`config.mk`:
```
export PLATFORM = asap7
export DESIGN_NAME = uart_rx_param
export DESIGN_NICKNAME = d
export VERILOG_FILES = /design/src/rtl/uart_rx_param.sv
export SDC_FILE = /design/constraint.sdc
export NUM_CORES = 1
export LEC_CHECK = 0
export BUFFER_PORTS_ARGS = -buffer_cell BUFx2_ASAP7_75t_R
export CAP_MARGIN = 10
export CORE_UTILIZATION = 55
export CORNER = TC
export CTS_CLUSTER_SIZE = 10
export DETAILED_ROUTE_END_ITERATION = 10
export GPL_ROUTABILITY_DRIVEN = 0
export PLACE_DENSITY = 0.76
export SKIP_CTS_REPAIR_TIMING = 1
export SYNTH_ARGS = -nofsm -noshare
export SYNTH_HDL_FRONTEND = slang
export SYNTH_SLANG_ARGS = --single-unit
```
`constraint.sdc`:
```
# times in ps, capacitances in fF
create_clock -name Clk -period 370 [get_ports Clk]
set_input_delay 74 -clock Clk [delete_from_list [all_inputs] [get_ports Clk]]
set_output_delay 74 -clock Clk [all_outputs]
set_load 2 [all_outputs]
```
`src/rtl/uart_rx_param.sv`:
```
// UART receive engine: 2-flop synchroniser, majority-vote sampling around mid-bit,
// runtime data length / parity, and a single-word ready/valid holding register.
module uart_rx_param #(
  parameter int DW         = 8,
  parameter int OVERSAMPLE = 16
) (
  input  logic          Clk,
  input  logic          Rst_n,
  input  logic          RxEn,
  input  logic          Tick,
  input  logic          Rx,
  input  logic [3:0]    NBits,
  input  logic          ParityEn,
  input  logic          ParityOdd,
  output logic [DW-1:0] RxData,
  output logic          RxValid,
  input  logic          RxReady,
  output logic          FrameErr,
  output logic          ParityErr,
  output logic          Overrun,
  output logic          Busy
);

  localparam int CW = $clog2(OVERSAMPLE);
  localparam logic [CW-1:0] CNT_MAX = CW'(OVERSAMPLE - 1);
  localparam logic [CW-1:0] SMP0    = CW'(OVERSAMPLE / 2 - 1);
  localparam logic [CW-1:0] SMP1    = CW'(OVERSAMPLE / 2);
  localparam logic [CW-1:0] SMP2    = CW'(OVERSAMPLE / 2 + 1);

  typedef enum logic [2:0] {S_IDLE, S_START, S_DATA, S_PARITY, S_STOP} state_t;

  logic          rx_meta_q, rxs_q, rxs_prev_q;
  state_t        state_q;
  logic [CW-1:0] cnt_q;
  logic          s0_q, s1_q;
  logic [3:0]    bit_idx_q, nbits_q;
  logic          par_en_q, par_odd_q, frame_perr_q;
  logic [DW-1:0] shift_q;
  logic [DW-1:0] data_q;
  logic          valid_q, ferr_q, perr_q, ovr_q, busy_q;

  logic          fall_d, wrap_d, vote_tick_d, vote_d, accept_d, frame_done_d;
  logic [CW-1:0] cnt_d;
  logic [3:0]    nbits_sel_d, shamt_d;

  assign fall_d       = rxs_prev_q & ~rxs_q;
  assign wrap_d       = Tick && (cnt_q == CNT_MAX);
  assign vote_tick_d  = Tick && (cnt_q == SMP2);
  assign vote_d       = (s0_q & s1_q) | (s0_q & rxs_q) | (s1_q & rxs_q);
  assign cnt_d        = (cnt_q == CNT_MAX) ? '0 : cnt_q + 1'b1;
  assign nbits_sel_d  = (NBits < 4'd5 || NBits > 4'(DW)) ? 4'(DW) : NBits;
  assign shamt_d      = 4'(DW) - nbits_q;
  assign accept_d     = valid_q & RxReady;
  assign frame_done_d = (state_q == S_STOP) && RxEn && vote_tick_d;

  always_ff @(posedge Clk or negedge Rst_n) begin
    if (!Rst_n) begin
      rx_meta_q  <= 1'b1;
      rxs_q      <= 1'b1;
      rxs_prev_q <= 1'b1;
    end else begin
      rx_meta_q  <= Rx;
      rxs_q      <= rx_meta_q;
      rxs_prev_q <= rxs_q;
    end
  end

  always_ff @(posedge Clk or negedge Rst_n) begin
    if (!Rst_n) begin
      state_q      <= S_IDLE;
      cnt_q        <= '0;
      s0_q         <= 1'b1;
      s1_q         <= 1'b1;
      bit_idx_q    <= '0;
      nbits_q      <= 4'(DW);
      par_en_q     <= 1'b0;
      par_odd_q    <= 1'b0;
      frame_perr_q <= 1'b0;
      shift_q      <= '0;
      busy_q       <= 1'b0;
    end else if (state_q != S_IDLE && !RxEn) begin
      state_q <= S_IDLE;
      busy_q  <= 1'b0;
    end else begin
      if (Tick && state_q != S_IDLE) begin
        cnt_q <= cnt_d;
        if (cnt_q == SMP0) s0_q <= rxs_q;
        if (cnt_q == SMP1) s1_q <= rxs_q;
      end
      case (state_q)
        S_IDLE: begin
          if (RxEn && fall_d) begin
            state_q      <= S_START;
            busy_q       <= 1'b1;
            cnt_q        <= '0;
            nbits_q      <= nbits_sel_d;
            par_en_q     <= ParityEn;
            par_odd_q    <= ParityOdd;
            bit_idx_q    <= '0;
            shift_q      <= '0;
            frame_perr_q <= 1'b0;
          end
        end
        S_START: begin
          if (vote_tick_d && vote_d) begin
            state_q <= S_IDLE;
            busy_q  <= 1'b0;
          end else if (wrap_d) begin
            state_q <= S_DATA;
          end
        end
        S_DATA: begin
          if (vote_tick_d) shift_q <= {vote_d, shift_q[DW-1:1]};
          if (wrap_d) begin
            if (bit_idx_q == nbits_q - 4'd1) begin
              state_q   <= par_en_q ? S_PARITY : S_STOP;
              bit_idx_q <= '0;
            end else begin
              bit_idx_q <= bit_idx_q + 4'd1;
            end
          end
        end
        S_PARITY: begin
          // Unreceived positions of shift_q are zero, so the full reduction is the data parity.
          if (vote_tick_d) frame_perr_q <= ((vote_d ^ (^shift_q)) != par_odd_q);
          if (wrap_d) state_q <= S_STOP;
        end
        S_STOP: begin
          if (vote_tick_d) begin
            state_q <= S_IDLE;
            busy_q  <= 1'b0;
          end
        end
        default: begin
          state_q <= S_IDLE;
          busy_q  <= 1'b0;
        end
      endcase
    end
  end

  always_ff @(posedge Clk or negedge Rst_n) begin
    if (!Rst_n) begin
      data_q  <= '0;
      valid_q <= 1'b0;
      ferr_q  <= 1'b0;
      perr_q  <= 1'b0;
      ovr_q   <= 1'b0;
    end else if (frame_done_d) begin
      if (!valid_q || RxReady) begin
        data_q  <= shift_q >> shamt_d;
        valid_q <= 1'b1;
        ferr_q  <= ~vote_d;
        perr_q  <= frame_perr_q;
        ovr_q   <= accept_d ? 1'b0 : ovr_q;
      end else begin
        ovr_q <= 1'b1;
      end
    end else if (accept_d) begin
      valid_q <= 1'b0;
      ovr_q   <= 1'b0;
    end
  end

  assign RxData    = data_q;
  assign RxValid   = valid_q;
  assign FrameErr  = ferr_q;
  assign ParityErr = perr_q;
  assign Overrun   = ovr_q;
  assign Busy      = busy_q;

endmodule
```
==> flow_summary.yaml, run 1 <==
die:
  die_w_um: 10.4
  coreArea_um2: 67.8
  fp.dieH_um: 10.4
  initial_utilization: 0.577
  row_count: 30
  ios: 25
  die_area_um2: 109
global_routing:
  gr-usage-all-layers: 0.0780
  grt_pass1_vias: 2445
  grt_pass1_wl_mm: 1.12
  grt-ovfl-total: 0
  grt_max_degree: 45
clock_tree:
  cts_made_buffers: 5
  cts-root-buf: "BUFx2"
  path_clk_slew_ps: 39
  clkSinkCount: 44
  cts_tree: "built"
  clock_latency_ps: 55
  cts_htree_levels: 2
  clockBufferDepth: 2
synthesis:
  synth_cells: 271
  yosysSeqAreaShare: 0.427
  synth.most_common_cell: "DFFASRHQNx1"
  ys_top_cells_by_area: "DFFASRHQNx1 (43%), OA21x2 (5.0%), OAI22x1 (4.5%), INVx1 (4.3%), AO21x1 (4.0%)"
  async_flop_share: 1.00
  post-synth-top-area-cell: "DFFASRHQNx1"
  synth_top_cell_area_share: 0.427
  ys_ff_latch: 44
  avgSynthCellArea_um2: 0.144
  synthFlopType: "DFFASRHQNx1"
  yosys_warnings: 1
  syn_area_um2: 39.1
  synth_common_cells: "DFFASRHQNx1 (44), INVx1 (38), OA21x2 (19)"
  synth_cell_types: 38
detailed_routing:
  viasPerCell: 6.65
  drt_drc_violations_left: 0
  wl_um: 649
  ant_nets: 0
  vias: 2652
  wl_per_cell_um: 1.63
  dr.pass1.iters: 4
  drt_iter0_drc: 78
timing:
  fin_skew_ps: 5.65
  finalSetupViolations: 0
  maxSlewHeadroom: 0.351
  drv_slew: 0
  rsz0062_at_grt: "no"
  finalHoldViolCount: 0
  clock.fmax_ghz: 3.16
  worst_slew_pin_slew_ps: 208
  fin_crit_sh: 0.856
  fin_setup_tns_ps: 0
  finalCriticalPeriod_ps: 317
finish:
  nFillCells: 411
  diodes: 0
  fin_area_um2: 44.5
  layout.nets: 350
  area_growth_pct: 13.8
  fin_cells: 399
  final_layout_size_suffix_gt1_frac: 0.330
placement:
  dp_hpwl_um: 502
  dpl.cell_count: 391
  portBuffers: 24
  placed_cell_area_um2: 43.8
run_status:
  status: "finished, final reports clean"
power:
  power_leakage_nw: 31.6
  p_total_mw: 0.735
  power-per-cell-area_nw_per_um2: 16500
  ir_drop_mv: 3.39
flow_run:
  max_cap_viol_count: 0
setup_path:
  cp_max_fo: 11
  startpoint_type: "flip-flop"
  worstPathArrival_ps: 357
  required_ps: 410
  path_class: "reg -> reg"
  critPathCaptureType: "flip-flop"
min_path:
  hold_class: "in -> reg"
-- worst max-delay path, cell delays in order, from the launching register on --
cell	delay, ps
DFFASRHQNx1	94
AND2x4	35
AND3x1	32
AND5x2	48
OA21x2	48
AND2x2	30
AO21x1	15
-- routing by layer --
layer | wire length, µm | global-route usage
M2 | 250 | 0.190
M3 | 309 | 0.148
M4 | 74 | 0.0240
M6 | 0 | 0
M5 | 14 | 0.0196
M7 | 0 | 0
-- cell type report --
class                   instances  area (µm²)  area share
clock buffers                   7       0.642      0.0144
multi-input cells             176        19.6       0.441
repair buffers                 28        2.10      0.0472
tie cells                      44        1.92      0.0433
inverters                      39        1.72      0.0387
well taps                      60        1.75      0.0393
flip-flops and latches         44        16.7       0.375
clock inverters                 1      0.0729     0.00164
-- power by group --
part | total (mW) | leakage (nW) | switching, mW | internal (mW)
combinational | 0.417 | 23.2 | 0.187 | 0.230
sequential | 0.245 | 7.53 | 0.0605 | 0.185
clock | 0.0733 | 0.793 | 0.0445 | 0.0288
total | 0.735 | 31.6 | 0.292 | 0.443
-- flip-flops by register name, indices dropped and copies added, names as in the netlist --
register / flops
RxData: 8
shift_q: 8
bit_idx_q: 4
cnt_q: 4
nbits_q: 4
state_q: 3
Busy: 1
FrameErr: 1
Overrun: 1
ParityErr: 1
RxValid: 1
frame_perr_q: 1
par_en_q: 1
par_odd_q: 1
rx_meta_q: 1
rxs_prev_q: 1
rxs_q: 1
s0_q: 1
s1_q: 1
-- layout by cell type, fill, tap and decap left out, types with 4 or more instances in the layout --
cell type,count
OR3x1,13
BUFx3,4
AO32x1,4
AO21x1,18
XNOR2x2,9
BUFx2,30
AND3x1,8
OA211x2,12
OAI21x1,9
DFFASRHQNx1,44
OR4x1,4
XOR2x2,6
OAI22x1,12
NAND2x1,10
AND2x2,8
INVx1,38
OR2x2,12
TIEHIx1,44
OA21x2,19
AND4x1,4
NOR2x1,5
AOI21x1,5
-- through the flow --
| step | utilization | worst slack [ps] | hold slack [ps] |
|---|---|---|---|
| after floorplan | - | 79.7 | 46.6 |
| after global placement | 0.646 | 61.5 | 46.8 |
| after detailed placement | 0.646 | 59.2 | 47.8 |
| after CTS | 0.656 | 53.3 | 10.7 |
| after global routing | 0.656 | 46.3 | 6.90 |
| final | 0.656 | 53.4 | 11.2 |
-- final timing paths --
path / from / slack (ps) / cells past startpoint / endpoint
max: state_q[1]$_DFFE_PN0P_ / 53 / 6 / FrameErr$_DFFE_PN0P_
min: Rx / 11 / 1 / rx_meta_q$_DFF_PN1_
max reg2reg: state_q[1]$_DFFE_PN0P_ / 53 / 6 / FrameErr$_DFFE_PN0P_
min reg2reg: rx_meta_q$_DFF_PN1_ / 45 / 1 / rxs_q$_DFF_PN1_
max in group asynchronous: Rst_n / 223 / 1 / nbits_q[3]$_DFFE_PN1P_
min in group asynchronous: Rst_n / 50 / 1 / Busy$_DFFE_PN0P_
-- kinds of logic after synthesis --
| kind of cell | synth area share |
|---|---|
| AND/OR/NAND/NOR | 0.192 |
| buffers and inverters | 0.0705 |
| flip-flops | 0.427 |
| other | 0.00112 |
| adder cells (fa/ha/maj) | 0.00336 |
| AO/OA/AOI/OAI | 0.236 |
| XOR/XNOR | 0.0705 |
(Power assumes the default switching activity.)
==> run 2, diff against run 1 <==
--- a/config.mk
+++ b/config.mk
@@ -5,6 +5,7 @@
 export SDC_FILE = /design/constraint.sdc
 export NUM_CORES = 1
 export LEC_CHECK = 0
+export ABC_AREA = 1
 export BUFFER_PORTS_ARGS = -buffer_cell BUFx2_ASAP7_75t_R
 export CAP_MARGIN = 10
 export CORE_UTILIZATION = 55
==> run 2 against run 1 <==
Net effect:
- core utilization about the same
- largest cell class unchanged
- critical path depth grew 3
- global-route usage is 0.17 points lower
==> flow_summary.yaml, run 2 <==
run_status:
  status: "finished, final reports clean"
setup_path:
  startpoint_type: "flip-flop"
  path_class: "reg -> reg"
  cp_max_fo: 14
  worstPathArrival_ps: 355
  r2r_cells: 9
  crit_chain: "BUFx6f, XOR2x2, NAND2x1, AOI21x1, OAI21x1, NOR2x2, AOI21x1, OAI21x1, NAND2x2"
  path_delay_family: "flip-flops"
  required_ps: 408
  critPathCaptureType: "flip-flop"
  crit_path_max_incr_delay_ps: 101
  path_depth: 9
  path_buf_inv: 1
  crit_slowest_cell: "DFFASRHQNx1"
global_routing:
  grt_max_degree: 31
  grt_pass1_vias: 2504
  grt-ovfl-total: 0
  grt_pass1_wl_mm: 1.12
  gr-usage-all-layers: 0.0764
clock_tree:
  path_clk_slew_ps: 39
  clock_latency_ps: 55
  clkSinkCount: 44
  cts_tree: "built"
  cts-root-buf: "BUFx2"
  clockBufferDepth: 2
  cts_htree_levels: 2
  cts_made_buffers: 5
synthesis:
  synth.most_common_cell: "INVx1"
  synth_cell_types: 37
  syn_area_um2: 41.3
  synth_cells: 305
  synthFlopType: "DFFASRHQNx1"
  yosysSeqAreaShare: 0.404
  synth_common_cells: "INVx1 (53), DFFASRHQNx1 (44), NOR2x1 (33)"
  async_flop_share: 1.00
  post-synth-top-area-cell: "DFFASRHQNx1"
  yosys_warnings: 1
  synth_top_cell_area_share: 0.404
  avgSynthCellArea_um2: 0.135
  ys_top_cells_by_area: "DFFASRHQNx1 (40%), NOR2x1 (7.0%), AO21x1 (6.1%), INVx1 (5.6%), XOR2x2 (5.0%)"
  ys_ff_latch: 44
die:
  ios: 25
  row_count: 31
  die_area_um2: 114
  coreArea_um2: 71.9
  initial_utilization: 0.575
  fp.dieH_um: 10.7
  die_w_um: 10.7
detailed_routing:
  dr.pass1.iters: 2
  wl_m3_um: 320
  vias: 2680
  wl_um: 653
  viasPerCell: 6.09
  dr.max_layer_used: "M5"
  drt_drc_violations_left: 0
  wl_per_cell_um: 1.48
  drt_iter0_drc: 28
  wl_m2_um: 259
  m4_length_um: 55
  ant_nets: 0
finish:
  area_growth_pct: 14.2
  utilization: 0.656
  final_cell_mix: "INVx1 (53), DFFASRHQNx1 (44), TIEHIx1 (44)"
  final_layout_size_suffix_gt1_frac: 0.230
  diodes: 0
  layout_commonest_cell: "INVx1"
  layout.nets: 389
power:
  p_sw_frac: 0.470
  ir_drop_mv: 3.59
  power-per-cell-area_nw_per_um2: 12100
  power_leakage_nw: 33.7
  p_switching_mw: 0.269
  power.share.clock: 0.125
  p_comb_frac: 0.555
  power.internal_mw: 0.302
  power_frac_seq: 0.320
timing:
  finalCriticalPeriod_ps: 317
  fin_skew_ps: 5.57
  finalHoldViolCount: 0
  worst_slew_pin_slew_ps: 153
  fin_setup_tns_ps: 0
  finalSetupViolations: 0
  rsz0062_at_grt: "no"
  maxSlewHeadroom: 0.520
  clock.fmax_ghz: 3.16
  drv_slew: 0
  fin_crit_sh: 0.856
placement:
  portBuffers: 24
  dp_hpwl_um: 532
min_path:
  hold_class: "in -> reg"
  min_path_cells: 1
flow_run:
  max_cap_viol_count: 0
==> run 2: cell types whose count changed after synthesis, sizes merged, moves of 8 or more <==
cell   delta
INV      +21
NAND2    +19
NOR2     +31
OR2      -12
AO22     +13
OAI21     +8
OR3      -11
OA211    -11
AO21     +10
OA21     -12
OAI22    -12
XNOR2    -10
XOR2      +9
==> run 2: final cells by class <==
type,count,area [µm²]
well taps,62,1.81
multi-input cells,196,21.3
tie cells,44,1.92
clock buffers,8,0.685
repair buffers,26,1.98
flip-flops and latches,44,16.7
fillers,411,24.7
inverters,60,2.81
==> run 2: worst paths after layout <==
path,end,startpoint,slack (ps)
max in group asynchronous,shift_q[3]$_DFFE_PN0P_,Rst_n,245
min in group asynchronous,bit_idx_q[2]$_DFFE_PN0P_,Rst_n,35
worst max register to register,state_q[1]$_DFFE_PN0P_,nbits_q[0]$_DFFE_PN0P_,53
worst min-delay path,rx_meta_q$_DFF_PN1_,Rx,12
worst min register to register,rxs_q$_DFF_PN1_,rx_meta_q$_DFF_PN1_,45
worst max-delay path,state_q[1]$_DFFE_PN0P_,nbits_q[0]$_DFFE_PN0P_,53
==> run 2: routing by layer <==
layer  vias to the layer above  global-route usage
M4                          25              0.0213
M2                        1467               0.176
M3                         114               0.155
M7                           -                   0
M5                           0              0.0206
M6                           0                   0
M1                        1074                   -
==> run 2: power groups by stage <==
stage | registers (mW) | logic [mW] | clock network (mW)
after global routing | 0.185 | 0.334 | 0.0768
final | 0.182 | 0.317 | 0.0716
after global placement | 0.186 | 0.314 | 0
after CTS | 0.182 | 0.318 | 0.0731
after floorplan | 0.177 | 0.296 | 0
after detailed placement | 0.186 | 0.317 | 0
==> run 2: per-stage QoR <==
step	instance area [µm²]	setup slack (ps)	instances	total power, mW	hold slack (ps)
floorplan	43.2	87.3	348	0.472	46.6
global placement	46.5	60.7	432	0.501	47.0
detailed placement	46.5	58.0	432	0.503	47.2
CTS	47.2	51.7	440	0.573	11.0
global route	47.2	40.0	440	0.595	7.63
finish	47.2	53.3	440	0.571	11.9
==> run 2: cell families after synthesis <==
logic type      Yosys count  synth area share
buf+inv                  64            0.0798
other cells               1           0.00106
compound gates           83             0.220
xor+xnor                 16            0.0629
simple gates             96             0.229
fa+ha+maj                 1           0.00318
flops                    44             0.404
==> run 2: worst register-to-register path: stages, from the launching register on <==
cell and delay, ps:
DFFASRHQNx1 101, BUFx6f 42, XOR2x2 42, NAND2x1 18
AOI21x1 16, OAI21x1 13, NOR2x2 18, AOI21x1 19
OAI21x1 17, NAND2x2 15
==> run 3, diff against run 2 <==
--- a/config.mk
+++ b/config.mk
@@ -13,6 +13,7 @@
 export CTS_CLUSTER_SIZE = 10
 export DETAILED_ROUTE_END_ITERATION = 10
 export GPL_ROUTABILITY_DRIVEN = 0
+export MAX_ROUTING_LAYER = M5
 export PLACE_DENSITY = 0.76
 export SKIP_CTS_REPAIR_TIMING = 1
 export SYNTH_ARGS = -nofsm -noshare
==> run 3 against run 2 <==
Net effect:
- wire length rose by 1.1%
- clock skew decreased by 0.16 ps
- core utilization did not move
- power about the same
- sequential power about the same
- global-route usage up 2.6 points
- first-iteration DRC count increased by 64%
- non-clock buffer count did not move
- setup slack worse by 2.4 ps
- maximum frequency down 0.74%
==> flow_summary.yaml, run 3 (same netlist as run 2, synthesis figures left out) <==
clock_tree:
  path_clk_slew_ps: 37
  clock_latency_ps: 55
  clkSinkCount: 44
  cts_htree_levels: 2
  cts-root-buf: "BUFx2"
  cts_made_buffers: 5
  cts_tree: "built"
  clockBufferDepth: 2
setup_path:
  required_ps: 407
  path_class: "reg -> reg"
  cp_max_fo: 14
  critPathCaptureType: "flip-flop"
  startpoint_type: "flip-flop"
  worstPathArrival_ps: 356
power:
  power-per-cell-area_nw_per_um2: 12100
  power_leakage_nw: 33.7
  ir_drop_mv: 3.34
timing:
  clock.fmax_ghz: 3.13
  drv_slew: 0
  finalCriticalPeriod_ps: 319
  maxSlewHeadroom: 0.521
  finalHoldViolCount: 0
  rsz0062_at_grt: "no"
  fin_setup_tns_ps: 0
  fin_skew_ps: 5.41
  worst_slew_pin_slew_ps: 153
  fin_hold_ws_ps: 13.4
  finalSetupViolations: 0
  fin_crit_sh: 0.862
detailed_routing:
  wl_m2_um: 260
  ant_nets: 0
  dr.pass1.iters: 3
  dr.max_layer_used: "M5"
  viasPerCell: 6.07
  m4_length_um: 49
  wl_per_cell_um: 1.50
  drt_drc_violations_left: 0
  wl_um: 660
  vias: 2672
  wl_m3_um: 330
  drt_iter0_drc: 46
placement:
  portBuffers: 24
  dpl.cell_count: 432
  dp_hpwl_um: 540
flow_run:
  max_cap_viol_count: 0
finish:
  final-seq-area_um2: 16.7
  nFillCells: 395
  diodes: 0
  layout_commonest_cell: "INVx1"
  utilization: 0.656
  fin_cells: 440
  final_layout_size_suffix_gt1_frac: 0.230
  multi_input_area_um2: 21.3
  final_cell_mix: "INVx1 (53), DFFASRHQNx1 (44), TIEHIx1 (44)"
  area_growth_pct: 14.2
  layout.nets: 389
min_path:
  hold_class: "in -> reg"
global_routing:
  grt-ovfl-total: 0
  grt_pass1_wl_mm: 1.15
  grt_pass1_vias: 2564
  grt_max_degree: 31
  gr-usage-all-layers: 0.102
die:
  die_area_um2: 114
  die_w_um: 10.7
  fp.dieH_um: 10.7
  initial_utilization: 0.575
  ios: 25
  coreArea_um2: 71.9
  row_count: 31
run_status:
  status: "finished, final reports clean"
run 3: final cells by class:
class,count,share of cell area
clock buffers,8,0.0145
well taps,62,0.0383
repair buffers,26,0.0420
inverters,60,0.0597
multi-input cells,196,0.451
flip-flops and latches,44,0.354
tie cells,44,0.0408
run 3: worst max-delay path, cell delays in order, from the launching register on:
cell and delay (ps):
DFFASRHQNx1 101, BUFx6f 42, XOR2x2 42, NAND2x1 18, AOI21x1 16, OAI21x1 13
NOR2x2 17, AOI21x1 19, OAI21x1 16, NAND2x2 15
run 3: per-layer routing:
layer	up-vias	track usage
M1	1075	-
M2	1472	0.179
M3	103	0.161
M4	22	0.0198
M5	0	0.0203
M6	0	-
M7	-	-
run 3: metrics by stage:
stage / power, mW / worst slack, ps / instance area, µm²
after CTS: 0.574 / 50.8 / 47.2
after floorplan: 0.472 / 87.3 / 43.2
after detailed placement: 0.504 / 56.7 / 46.5
after global routing: 0.594 / 39.4 / 47.2
final: 0.571 / 50.9 / 47.2
after global placement: 0.501 / 60.6 / 46.5
run 3: path summary, 6_finish.rpt:
path                                         from                        to  slack, ps  cells after the start
max                        nbits_q[0]$_DFFE_PN0P_    state_q[1]$_DFFE_PN0P_         51                      9
min in group asynchronous                   Rst_n  bit_idx_q[2]$_DFFE_PN0P_         38                      1
min                                            Rx       rx_meta_q$_DFF_PN1_         13                      1
max in group asynchronous                   Rst_n     RxData[1]$_DFFE_PN0P_        244                      2
min reg2reg                   rx_meta_q$_DFF_PN1_           rxs_q$_DFF_PN1_         45                      1
max reg2reg                nbits_q[0]$_DFFE_PN0P_    state_q[1]$_DFFE_PN0P_         51                      9
run 3: where the power goes:
| group | internal, mW | total [mW] | switching [mW] |
|---|---|---|---|
| logic | 0.129 | 0.317 | 0.188 |
| clock network | 0.0281 | 0.0707 | 0.0426 |
| registers | 0.145 | 0.183 | 0.0377 |
| total | 0.302 | 0.571 | 0.269 |
